[src/rtl/input_debouncer.sv]
// Two-flop (or deeper) synchronizer followed by a consecutive-sample debounce FSM.
// Optional edge pulses are built only when INPUT_DEBOUNCER_EDGE_EN is defined.
module input_debouncer #(
    parameter int   SYNC_STAGES   = 2,
    parameter int   STABLE_CYCLES = 1000,
    parameter int   CNT_WIDTH     = 16,
    parameter logic INIT_LEVEL    = 1'b0
) (
    input  logic clk,
    input  logic rst,
    input  logic din,
    output logic dout,
    output logic rise,
    output logic fall,
    output logic busy
);

    typedef enum logic {STABLE, CHECK} state_t;

    localparam logic [CNT_WIDTH-1:0] LAST = CNT_WIDTH'(STABLE_CYCLES - 1);
    localparam bit SINGLE = (STABLE_CYCLES == 1);

    state_t                 state;
    logic [CNT_WIDTH-1:0]   cnt;
    logic [SYNC_STAGES-1:0] sync;
    logic                   s;
    logic                   toggle;

    always_ff @(posedge clk) begin
        if (rst) sync <= {SYNC_STAGES{INIT_LEVEL}};
        else     sync <= {sync[SYNC_STAGES-2:0], din};
    end

    assign s = sync[SYNC_STAGES-1];

    // dout flips this edge: immediately when no qualification is needed,
    // otherwise on the last qualifying sample of CHECK.
    always_comb begin
        toggle = 1'b0;
        if (s != dout) begin
            if (state == STABLE) toggle = SINGLE;
            else                 toggle = (cnt == LAST);
        end
    end

    always_ff @(posedge clk) begin
        if (rst) begin
            state <= STABLE;
            cnt   <= '0;
            dout  <= INIT_LEVEL;
            busy  <= 1'b0;
        end else begin
            case (state)
                STABLE: begin
                    if (s != dout) begin
                        if (SINGLE) begin
                            dout <= ~dout;
                        end else begin
                            cnt   <= CNT_WIDTH'(1);
                            state <= CHECK;
                            busy  <= 1'b1;
                        end
                    end
                end
                CHECK: begin
                    if (s == dout) begin
                        cnt   <= '0;
                        state <= STABLE;
                        busy  <= 1'b0;
                    end else if (cnt == LAST) begin
                        dout  <= ~dout;
                        cnt   <= '0;
                        state <= STABLE;
                        busy  <= 1'b0;
                    end else begin
                        cnt <= cnt + CNT_WIDTH'(1);
                    end
                end
                default: begin
                    state <= STABLE;
                    cnt   <= '0;
                    busy  <= 1'b0;
                end
            endcase
        end
    end

`ifdef INPUT_DEBOUNCER_EDGE_EN
    // Pulses line up with the cycle in which the new dout level is visible.
    always_ff @(posedge clk) begin
        if (rst) begin
            rise <= 1'b0;
            fall <= 1'b0;
        end else begin
            rise <= toggle & ~dout;
            fall <= toggle &  dout;
        end
    end
`else
    logic unused_toggle;
    assign unused_toggle = toggle;
    assign rise = 1'b0;
    assign fall = 1'b0;
`endif

endmodule

[config.mk]
export PLATFORM = ihp-sg13g2
export DESIGN_NAME = input_debouncer
export DESIGN_NICKNAME = d
export VERILOG_FILES = /design/src/rtl/input_debouncer.sv
export SDC_FILE = /design/constraint.sdc
export NUM_CORES = 1
export LEC_CHECK = 0
export BUFFER_PORTS_ARGS = -buffer_cell sg13g2_buf_2
export CAP_MARGIN = 20
export CORE_AREA = 20 20 87 90
export DETAILED_ROUTE_END_ITERATION = 6
export DIE_AREA = 0 0 107 110
export HOLD_SLACK_MARGIN = 0.08
export PLACE_DENSITY = 0.67
export SLEW_MARGIN = 20
export SYNTH_ARGS = -nofsm -noshare
export SYNTH_HDL_FRONTEND = slang
export SYNTH_SLANG_ARGS = --single-unit
export TNS_END_PERCENT = 1
[constraint.sdc]
create_clock -name clk -period 2.45 [get_ports clk]
set_input_delay 0.1225 -clock clk [delete_from_list [all_inputs] [get_ports clk]]
set_output_delay 0.1225 -clock clk [all_outputs]
set_load 0.02 [all_outputs]
[Word level (Yosys, flattened, before mapping)]
Cells that the tools add are included.
Storage, ports and cells
  register bits: 21
  input bits: 3
  output and inout bits: 4
  logic and storage cells: 28
Operators by class
  $add $sub $neg: 1
  equality and inequality tests: 5
  multiplexer cells: 12
  bitwise logic cells: 3
  reduce and logical (&&, ||, !) cells: 2
Operators with widths (number)
  $mux 16: 3
  $pmux 16 s2: 1
  $add 16x1->16 const B: 1
  $eq 16x10->1 const B: 1
  $mux 1: 6
  $pmux 1 s2: 2
  $ne 3x1->1 const B: 1
  $not 1->1: 3
  $reduce_and 3->1: 1
  $ne 2x1->1 const B: 1
  $reduce_and 2->1: 1
  $eq 1x1->1: 1
  $ne 1x1->1: 1

[Depth between registers and ports, before layout]
Gate-level depths: netlist (run 1).
  depth in word-level cells: 4
  depth in mapped cells: 6
  gate-level depth less buffers: 5

[Least setup slack after synthesis (run 1)]
OpenSTA, ideal clock, no wires.
  kind: register -> register
  from: register cnt[0]
  to: register cnt[14]
  library setup time: 116 ps
  data arrival time: 1129 ps
  setup slack: 1204 ps
  cell stages (with the launch flop): 6
  path buffers: 0
  path through: dfrbpq_1 -> nand4_1 -> nor4_2 -> and4_2 -> a21o_1 -> and2_1
On the way
  word-level cells in the longest chain between the ends: 4
Ends and longest elaborated chain
  from (decl): RTL line 24  | logic [CNT_WIDTH-1:0] cnt;
  from (signal assigned): RTL line 76  | cnt <= cnt + CNT_WIDTH'(1);
  $add 16x1->16 / $eq 16x10->1 (equally long branches): RTL line 76, 70
  $mux 16 *: RTL line 70  | end else if (cnt == LAST) begin
  $mux 16 *: RTL line 66  | if (s == dout) begin
  $pmux 16 s2 *: RTL line 53  | case (state)
Mark *: on every way between the ends. The rest lies on a longest branch, timed or not.
A chain may end at the register's enable or synchronous reset.

[Final worst setup path (run 1)]
  from: register dout
  to: register cnt[9]
On the way
  word-level cells in the longest chain between the ends: 3
Ends and longest elaborated chain
  from (decl): RTL line 12  | output logic dout,
  from (signal assigned): RTL line 57  | dout <= ~dout;
  from (signal assigned): RTL line 71  | dout <= ~dout;
  $eq 1x1->1: RTL line 66
  $mux 16: RTL line 66
  $pmux 16 s2: RTL line 53
Parallel ways exist; a longest one is shown, timed or not.

==> results.md, run 1 <==
* Result of the run: complete, no violations
* Buffers inserted during post-CTS setup optimization at 0
* Type of the tightest min-delay check: primary input to flip-flop
* Cell area power density at roughly 260 mW/mm^2
* Global route total overflow at 0
* Via count normalized by instance count at about 5.7
* Combinational share of power at 0.039
* Leakage dissipation at 0.124 uW
* Synthesized area per cell at ~15 sq um
* Antenna Violating Nets Remaining at 0
* Placeable core region at 0.00429 sq mm
* Hold_buf cts at 1
* Maximum capacitance violations at 0
* Final Setup Violations at 0
* Pint at a little over 500 uW
* Total cell area at the placement stage at 0.00229 sq mm
* DRT iter0 DRCs at 91
* Number of library cell types mapped by synthesis at 28
* Final Net Count at roughly 170
* Share of Yosys cell area claimed by the top area cell type at 0.487
* Clk Latency, worst-skew pair at 0.20 ns
* Initial antenna violation count at 0
* First-pass GRT wire length at between 5000 and 6000 microns
* Multi-input combinational cell area at 989 sq um
* Worst slew margin relative to its limit at 0.844
* Max-fanout violation count at 0
* Share of synthesized area occupied by flip-flops and latches at 0.487
* Final worst path period share at 0.610
* Ordered cell list for the critical path: xor2_1 -> nand3b_1 -> a21oi_1 -> nand3_1 -> o21ai_1
* Final routed DRC violation total at 0
* Port Buffers at 4
* Post-synthesis instance total at 138
* CTS Buf Count at 5
* Power share of the sequential group at 0.769
* Cell area after layout at roughly 0.0024 sq mm
* Arrival time at the worst endpoint at about 1.6 ns
* Top fanout value on the critical path at 8
* CP max stage cell: nand3b_1
* Gpl congestion at around 0.48
* Area taken by flip-flops and latches at between 0.001 and 0.0015 sq mm
* Final critical delay including setup and external delays at 1.49 ns
* Effective utilization at floorplan at 0.493
* # H-tree levels at 2
* DIE AREA at around 0.012 sq mm
* Main area contributors after synthesis: dfrbpq_1 (49%), a21oi_1 (6.0%), o21ai_1 (5.6%), nand3_1 (3.9%), nor2_1 (3.8%)
* Total detailed-routing wirelength at around 3300 microns
* Tap Cells at 0
* Cell type contributing the most total cell area after synthesis: dfrbpq_1
* Chip Width at approximately 110 microns
* Critical path launch point type: flip-flop
* Peak VDD IR at 1410 uV
* Clock share of power at 0.192
* Total of warnings raised by yosys at 1
* Overall die height at between 100 and 150 microns
* Filler cell count at 259
* Highest attainable clock frequency at 669 MHz
* Slowest Stage Delay on Critical Path at 0.37 ns
* CTS tree: built
* Number of global-route vias before repair at 960
* Share of cells above drive strength 1 at 0.0706
* Detailed placement HPWL at roughly 2500 microns
* Overall via count from detail_route at ~1000
* Area of the mapped netlist at 0.00211 sq mm
* Number of cells in the design after placement at 161
* Per-cell routed wire length at 19.5 microns
* CP endpoint kind: flip-flop
* CP Buf/Inv Count at 0
* Resized cells post-CTS at 0
* Site row count at 17
* Max-slew violation count at 0
* Setup repair after global routing missed its margin: false
* Required time at the worst-slack endpoint at 2.52 ns
* Largest buffer count on any clock path at 2
* Worst setup path category: flip-flop to flip-flop
* Net switching power figure at roughly 92 uW
* Overall Global Routing Usage at 0.0442
* Maximum number of pins on one net before global-route repair at 9
* Post-Layout Cell Count at 170
* Dominant synthesized flop cell: dfrbpq_1
* Number of top-level pins at 7
* Sinks on Clock Net at 21
* Count of antenna diodes in the layout at 0
* Kind of cell with the highest combined delay on the critical path: simple AND/OR/NAND/NOR gates
* Clock input transition at the sequential cells of the worst setup and hold paths at 0.06 ns
* Net switching fraction of the power at 0.150
* Total Neg Setup Slack at 0 ns
* DRT Pass-1 Iters at 4
* Fin. Hold Viols at 0
* Worst Clk Skew at between 0.006 and 0.007 ns
* Post-synthesis register bit count at 21
* Transition at the pin with the smallest max-transition slack at between 0.3 and 0.4 ns
* Area growth from synthesis to final layout at 11.9%
* CTS Root Cell: buf_2
## final timing paths
kind	from	end	slack (ns)	depth (start not counted)
worst min-delay path	rst	dout	0.20	3
worst max-delay path	dout	cnt[9]	0.96	5
worst max register to register	dout	cnt[9]	0.96	5
worst min register to register	sync[0]	sync[1]	0.27	1
## power groups by stage
| stage | logic, uW | clock network, uW | registers (uW) |
|---|---|---|---|
| final | 23.7 | 117 | 469 |
| after global routing | 27.0 | 137 | 468 |
| after CTS | 23.1 | 123 | 469 |
| after detailed placement | 22.0 | 0 | 477 |
| after global placement | 21.6 | 0 | 477 |
| after floorplan | 16.6 | 0 | 477 |
## layout make-up
cell class | count | area share
inverter | 8 | 0.0184
clock buffer | 5 | 0.0192
tie | 23 | 0.0706
clock inverter | 3 | 0.00691
timing repair buffer | 8 | 0.0315
multi-input combinational | 102 | 0.418
sequential | 21 | 0.435
## stage by stage
stage | total power [uW] | util | hold slack (ns) | setup slack (ns)
3_3_place_gp | 499 | 0.533 | 0.255 | 1.00
6_report | 610 | 0.551 | 0.204 | 0.955
3_5_place_dp | 500 | 0.533 | 0.263 | 0.967
4_1_cts | 614 | 0.551 | 0.194 | 0.939
5_1_grt | 632 | 0.551 | 0.187 | 0.746
2_1_floorplan | 494 | - | 0.175 | 1.20
## layout by cell type, fill, tap and decap left out, drive strengths merged, types with 4 or more instances in the layout
master  synthesis  final
dfrbpq         21     21
nand4           4      4
tiehi           1     21
inv             8     11
nand3           9      9
nand2b          4      4
nor2b           6      6
buf             5     12
nor2           11     11
o21ai          13     13
nand2           9      9
a21oi          14     14
nor3            7      7
## routing by layer
metal   wire [microns]  share of wire  vias up  global-route usage
Metal2            1850           0.56      423               0.110
Metal1               -              -      537                   -
Metal5               0              0        -                   0
Metal3            1370           0.41       16              0.0704
Metal4              94          0.028        0                   0
## cells in the mapped netlist, types with 2 or more instances
master,instances
or2_1,2
o21ai_1,13
a21o_1,3
nand3b_1,3
nor3_1,7
nor2_1,11
a21oi_1,14
and2_1,3
nor2b_1,6
a221oi_1,2
nand4_1,4
nand2_1,9
a22oi_1,3
nand2b_1,4
xnor2_1,2
buf_1,5
inv_1,8
dfrbpq_1,21
nand3_1,9
## worst reg2reg max path, stage by stage, from the launching register on
cell,delay [ns]
dfrbpq_1,0.24
xor2_1,0.28
nand3b_1,0.37
a21oi_1,0.27
nand3_1,0.13
o21ai_1,0.09
## flip-flops by register name, indices dropped and copies added (netlist names)
register  flops
cnt          16
sync          2
state         1
dout          1
busy          1
## logic make-up (layout without fill, tap and decap cells)
kind of cell / count (synthesis) / after routing / synth area share
muxes: 1 / 1 / 0.00859
other: 2 / 23 / 0.00687
AOI/OAI and AO/OA: 35 / 35 / 0.163
DFF: 21 / 21 / 0.487
buffers and inverters: 13 / 24 / 0.0378
xor gates and xnor gates: 3 / 3 / 0.0206
and+or+nand+nor: 63 / 63 / 0.276
Power figures use the tool's default switching activity.
==> run 2, diff against run 1 <==
clock period = 1.4 ns   (was 2.45 ns; I/O delays follow)
==> results.md, run 2 (synthesized netlist as in run 1, its figures left out) <==
* First-pass GRT wire length at 5550 microns (was 5640 microns)
* Transition at the pin with the smallest max-transition slack at 0.335 ns (was 0.390 ns)
* Max FFs per register at 16 (unchanged)
* Origin of the worst min-delay path: sync[0] (was rst)
* Number of top-level pins at 7 (unchanged)
* Global route total overflow at 0 (unchanged)
* Share of cells above drive strength 1 at 0.0722 (was 0.0706)
* Most frequent cells in the layout: dfrbpq_1 (21), tiehi (21), a21oi_1 (14) (unchanged)
* Final routed DRC violation total at 0 (unchanged)
* Required time at the worst-slack endpoint at 1.49 ns (was 2.52 ns)
* Site row count at 17 (unchanged)
* Crit Reg-Reg Endpoint: cnt[14] (was cnt[9])
* DRT Pass-1 Iters at 4 (unchanged)
* Final Net Count at 182 (was 172)
* Effective utilization at floorplan at 0.493 (unchanged)
* Worst slew margin relative to its limit at 0.866 (was 0.844)
* DIE AREA at 0.0118 sq mm (unchanged)
* Leakage dissipation at 0.120 uW (was 0.124 uW)
* Overall die height at 110 microns (unchanged)
* Total detailed-routing wirelength at 3410 microns (was 3320 microns)
* Max-fanout violation count at 0 (unchanged)
* Per-cell routed wire length at 19.0 microns (was 19.5 microns)
* Clock input transition at the sequential cells of the worst setup and hold paths at 0.07 ns (was 0.06 ns)
* CP endpoint kind: flip-flop (unchanged)
* Final Setup Violations at 0 (unchanged)
* Cell area power density at 438 mW/mm^2 (was 258 mW/mm^2)
* Chip Width at 107 microns (unchanged)
* Overall Global Routing Usage at 0.0429 (was 0.0442)
* Maximum capacitance violations at 0 (unchanged)
* Biggest registers after layout: cnt (16), sync (2) (unchanged)
* Total cell area at the placement stage at 0.00235 sq mm (was 0.00229 sq mm)
* Setup repair after global routing missed its margin: false (unchanged)
* Cell area after layout at 0.00246 sq mm (was 0.00236 sq mm)
* Total Neg Setup Slack at 0 ns (unchanged)
* Fin. Hold Viols at 0 (unchanged)
* # H-tree levels at 2 (unchanged)
* Critical path launch point type: flip-flop (unchanged)
* Largest buffer count on any clock path at 2 (unchanged)
* Worst Clk Skew at 0.00877 ns (was 0.00691 ns)
* DRT iter0 DRCs at 63 (was 91)
* Depth of the worst hold-timing path at 1 (was 3)
* Arrival time at the worst endpoint at 1.36 ns (was 1.57 ns)
* Maximum number of pins on one net before global-route repair at 9 (unchanged)
* Type of the tightest min-delay check: flip-flop to flip-flop (was primary input to flip-flop)
* Result of the run: complete, no violations (unchanged)
* Highest attainable clock frequency at 785 MHz (was 669 MHz)
* Sinks on Clock Net at 21 (unchanged)
* Combinational share of power at 0.042 (was 0.039)
* Antenna Violating Nets Remaining at 0 (unchanged)
* Max-slew violation count at 0 (unchanged)
* Worst path setup slack after routing at 0.126 ns (was 0.955 ns)
* Placeable core region at 0.00429 sq mm (unchanged)
* Pint at 909 uW (was 518 uW)
* Utilization after layout at 0.573 (was 0.551)
* Worst-case setup slack after placement at 0.148 ns (was 0.967 ns)
* Final critical delay including setup and external delays at 1.27 ns (was 1.49 ns)
* Buffers inserted during post-CTS setup optimization at 0 (unchanged)
* Clk Latency, worst-skew pair at 0.21 ns (was 0.20 ns)
* CTS Root Cell: buf_2 (unchanged)
* Net switching power figure at 168 uW (was 91.5 uW)
* Net switching fraction of the power at 0.156 (was 0.150)
* Final worst path period share at 0.910 (was 0.610)
* CTS Buf Count at 5 (unchanged)
* Peak VDD IR at 14800 uV (was 1410 uV)
* Clock share of power at 0.196 (was 0.192)
* Number of global-route vias before repair at 1007 (was 960)
* Gpl congestion at 0.484 (was 0.483)
* Start of the worst register-to-register path: cnt[8] (was dout)
* Overall via count from detail_route at 1044 (was 976)
* Internal reg-to-reg setup slack at 0.13 ns (was 0.96 ns)
* Endpoint, Worst Hold: sync[1] (was dout)
* Initial antenna violation count at 0 (unchanged)
* Filler cell count at 251 (was 259)
* Detailed placement HPWL at 2540 microns (was 2520 microns)
* CTS tree: built (unchanged)
* Final hold slack at 0.270 ns (was 0.204 ns)
* Area growth from synthesis to final layout at 16.3% (was 11.9%)
* Via count normalized by instance count at 5.80 (was 5.74)
* Worst setup path category: flip-flop to flip-flop (unchanged)
* Count of antenna diodes in the layout at 0 (unchanged)
* Worst Reg-to-Reg Cells at 6 (was 5)
* Register with the highest flop count: cnt (unchanged)
* Power share of the sequential group at 0.761 (was 0.769)
* Tap Cells at 0 (unchanged)
* Port Buffers at 4 (unchanged)
* Top fanout value on the critical path at 5 (was 8)
run 2: changes by cell type in the layout (fill, tap and decap cells not counted), sizes merged:
cell         delta
buf             +9
dlygate4sd3     +1
run 2: power by group through the flow:
stage | registers (uW) | logic (uW) | clock network [uW]
2_1_floorplan | 835 | 29.1 | 0
3_3_place_gp | 835 | 39.5 | 0
3_5_place_dp | 836 | 40.3 | 0
4_1_cts | 819 | 44.1 | 220
5_1_grt | 818 | 50.5 | 244
6_report | 820 | 45.4 | 212
run 2: critical path, cell delays in order, from the launching register on:
cell	delay, ns
dfrbpq_1	0.24
nand4_1	0.17
buf_1	0.12
nor4_2	0.18
and4_2	0.25
a21o_1	0.11
and2_1	0.08
run 2: layer usage:
metal   wire length [microns]  GRT usage
Metal2                   1790      0.104
Metal3                   1480     0.0704
Metal4                    135          0
Metal5                      0          0
run 2: repair_timing:
| action | CTS | global route |
|---|---|---|
| hold endpoints to repair | 3 | 0 |
| resized for setup | 0 | 1 |
| endpoints found under the setup margin | 0 | 1 |
| hold buffers | 2 | 0 |
run 2: cell type report:
cell class,instances,area (sq um),share of cell area
Multi-Input combinational cell,102,1000,0.407
Clock buffer,5,45.4,0.0185
Inverter,8,43.5,0.0177
Sequential cell,21,1030,0.419
Timing Repair Buffer,18,156,0.0635
Tie cell,23,167,0.0679
Clock inverter,3,16.3,0.00665
run 2: stage by stage:
step,cells,power (uW)
global route,180,1110
CTS,180,1080
detailed placement,170,876
finish,180,1080
global placement,170,875
floorplan,159,864
run 2: worst max-delay path by stage:
stage            start  endpoint  cells after the start
6_report        cnt[8]   cnt[14]                      6
5_1_grt         cnt[6]   cnt[14]                      6
4_1_cts        cnt[12]      dout                      5
3_5_place_dp   cnt[12]      dout                      5
3_3_place_gp   cnt[12]      dout                      5
2_1_floorplan   cnt[0]   cnt[14]                      5
==> run 3, diff against run 2 <==
CORE_AREA = 24 24 91 94   (was 20 20 87 90)
DIE_AREA = 0 0 115 118   (was 0 0 107 110)
PLACE_DENSITY = 0.7   (was 0.67)
==> results.md, run 3 (synthesized netlist as in run 1, its figures left out) <==
* Result of the run: complete, no violations (unchanged)
* Worst slew margin relative to its limit at 0.848 (was 0.866)
* DIE AREA at 0.0136 sq mm (was 0.0118 sq mm)
* CTS tree: built (unchanged)
* Setup repair after global routing missed its margin: false (unchanged)
* Leakage dissipation at 0.120 uW (about the same)
* Number of global-route vias before repair at 1025 (was 1007)
* Transition at the pin with the smallest max-transition slack at 0.380 ns (was 0.335 ns)
* Largest buffer count on any clock path at 2 (unchanged)
* Cell area power density at 439 mW/mm^2 (was 438 mW/mm^2)
* Overall via count from detail_route at 1055 (was 1044)
* Cell area after layout at 0.00246 sq mm (unchanged)
* Initial antenna violation count at 0 (unchanged)
* CTS Buf Count at 5 (unchanged)
* Critical path launch point type: flip-flop (unchanged)
* CP Buf/Inv Count at 0 (was 1)
* Biggest registers after layout: cnt (16), sync (2) (unchanged)
* Post-layout power at 1080 uW (about the same)
* Worst setup path category: flip-flop to flip-flop (unchanged)
* Site row count at 17 (unchanged)
* Port Buffers at 4 (unchanged)
* First-pass GRT wire length at 5880 microns (was 5550 microns)
* Gpl congestion at 0.460 (was 0.484)
* Arrival time at the worst endpoint at 1.40 ns (was 1.36 ns)
* Tap Cells at 0 (unchanged)
* Final routed DRC violation total at 0 (unchanged)
* # H-tree levels at 2 (unchanged)
* Total cell area at the placement stage at 0.00234 sq mm (was 0.00235 sq mm)
* Worst Clk Skew at 0.0102 ns (was 0.00877 ns)
* Final Net Count at 181 (was 182)
* Final Setup Violations at 0 (unchanged)
* Maximum number of pins on one net before global-route repair at 9 (unchanged)
* Max FFs per register at 16 (unchanged)
* Max-slew violation count at 0 (unchanged)
* Area growth from synthesis to final layout at 16.3% (unchanged)
* DRT iter0 DRCs at 96 (was 63)
* Number of top-level pins at 7 (unchanged)
* Max-fanout violation count at 0 (unchanged)
* Global route total overflow at 0 (unchanged)
* Type of the tightest min-delay check: flip-flop to flip-flop (unchanged)
* Final worst path period share at 0.934 (was 0.910)
* CTS Root Cell: buf_2 (unchanged)
* Final hold slack at 0.268 ns (was 0.270 ns)
* Per-cell routed wire length at 19.7 microns (was 19.0 microns)
* Clk Latency, worst-skew pair at 0.21 ns (about the same)
* Placeable core region at 0.00429 sq mm (unchanged)
* DRT Pass-1 Iters at 4 (unchanged)
* Total Neg Setup Slack at 0 ns (unchanged)
* Final critical delay including setup and external delays at 1.31 ns (was 1.27 ns)
* Antenna Violating Nets Remaining at 0 (unchanged)
* Detailed placement HPWL at 2760 microns (was 2540 microns)
* Clock input transition at the sequential cells of the worst setup and hold paths at 0.07 ns (about the same)
* Effective utilization at floorplan at 0.493 (unchanged)
* Maximum capacitance violations at 0 (unchanged)
* Slowest Stage Delay on Critical Path at 0.26 ns (was 0.25 ns)
* Sinks on Clock Net at 21 (unchanged)
* Required time at the worst-slack endpoint at 1.49 ns (about the same)
* Overall die height at 118 microns (was 110 microns)
* CP max stage cell: and4_2 (unchanged)
* Via count normalized by instance count at 5.89 (was 5.80)
* Overall Global Routing Usage at 0.0399 (was 0.0429)
* Count of antenna diodes in the layout at 0 (unchanged)
* Register with the highest flop count: cnt (unchanged)
* Kind of cell with the highest combined delay on the critical path: simple AND/OR/NAND/NOR gates (unchanged)
* Buffers inserted during post-CTS setup optimization at 0 (unchanged)
* Top fanout value on the critical path at 4 (was 5)
* Ordered cell list for the critical path: nand4_1 -> nor4_2 -> and4_2 -> a21o_1 -> and2_1 (was nand4_1 -> buf_1 -> nor4_2 -> and4_2 -> a21o_1 -> and2_1)
* Fin. Hold Viols at 0 (unchanged)
* Most frequent cells in the layout: dfrbpq_1 (21), tiehi (21), a21oi_1 (14) (unchanged)
* Chip Width at 115 microns (was 107 microns)
* CP endpoint kind: flip-flop (unchanged)
* Peak VDD IR at 2810 uV (was 14800 uV)
* Highest attainable clock frequency at 765 MHz (was 785 MHz)
* Total detailed-routing wirelength at 3520 microns (was 3410 microns)
* Share of cells above drive strength 1 at 0.0782 (was 0.0722)
[run 3: repair_timing]
action / in CTS / in global routing
endpoints found under the hold margin: 3 / 0
hold buffers: 2 / 0
gates resized for setup: 0 / 2
endpoints found under the setup margin: 0 / 6
[run 3: power breakdown]
group / switching, uW / total (uW) / internal, uW
clock: 137 / 215 / 77.9
sequential: 4.70 / 820 / 815
combinational: 28.3 / 43.9 / 15.7
[run 3: cell type report]
| class | count | area, sq um |
|---|---|---|
| multi-input cells | 102 | 1010 |
| repair buffers | 17 | 149 |
| tie cells | 23 | 167 |
| flip-flops and latches | 21 | 1030 |
| inverters | 8 | 43.5 |
| clock inverters | 3 | 16.3 |
| fillers | 255 | 1830 |
| clock buffers | 5 | 45.4 |
[run 3: per-layer routing]
layer	GRT usage	up-vias	wire length, microns
Metal3	0.0635	30	1500
Metal4	0	0	135
Metal2	0.0996	470	1890
Metal5	0	-	0
Metal1	-	555	-
[run 3: final timing paths]
path	startpoint	slack, ns	end	depth (start not counted)
min	sync[0]	0.27	sync[1]	1
max reg2reg	cnt[9]	0.09	cnt[14]	5
max	cnt[9]	0.09	cnt[14]	5
min reg2reg	sync[0]	0.27	sync[1]	1
[run 3: metrics by stage]
step | worst slack, ns | std cells | utilization
6_report | 0.0924 | 179 | 0.573
5_1_grt | 0.000601 | 179 | 0.573
4_1_cts | 0.0246 | 179 | 0.569
3_5_place_dp | 0.0725 | 169 | 0.547
3_3_place_gp | 0.153 | 169 | 0.547
2_1_floorplan | 0.154 | 159 | -
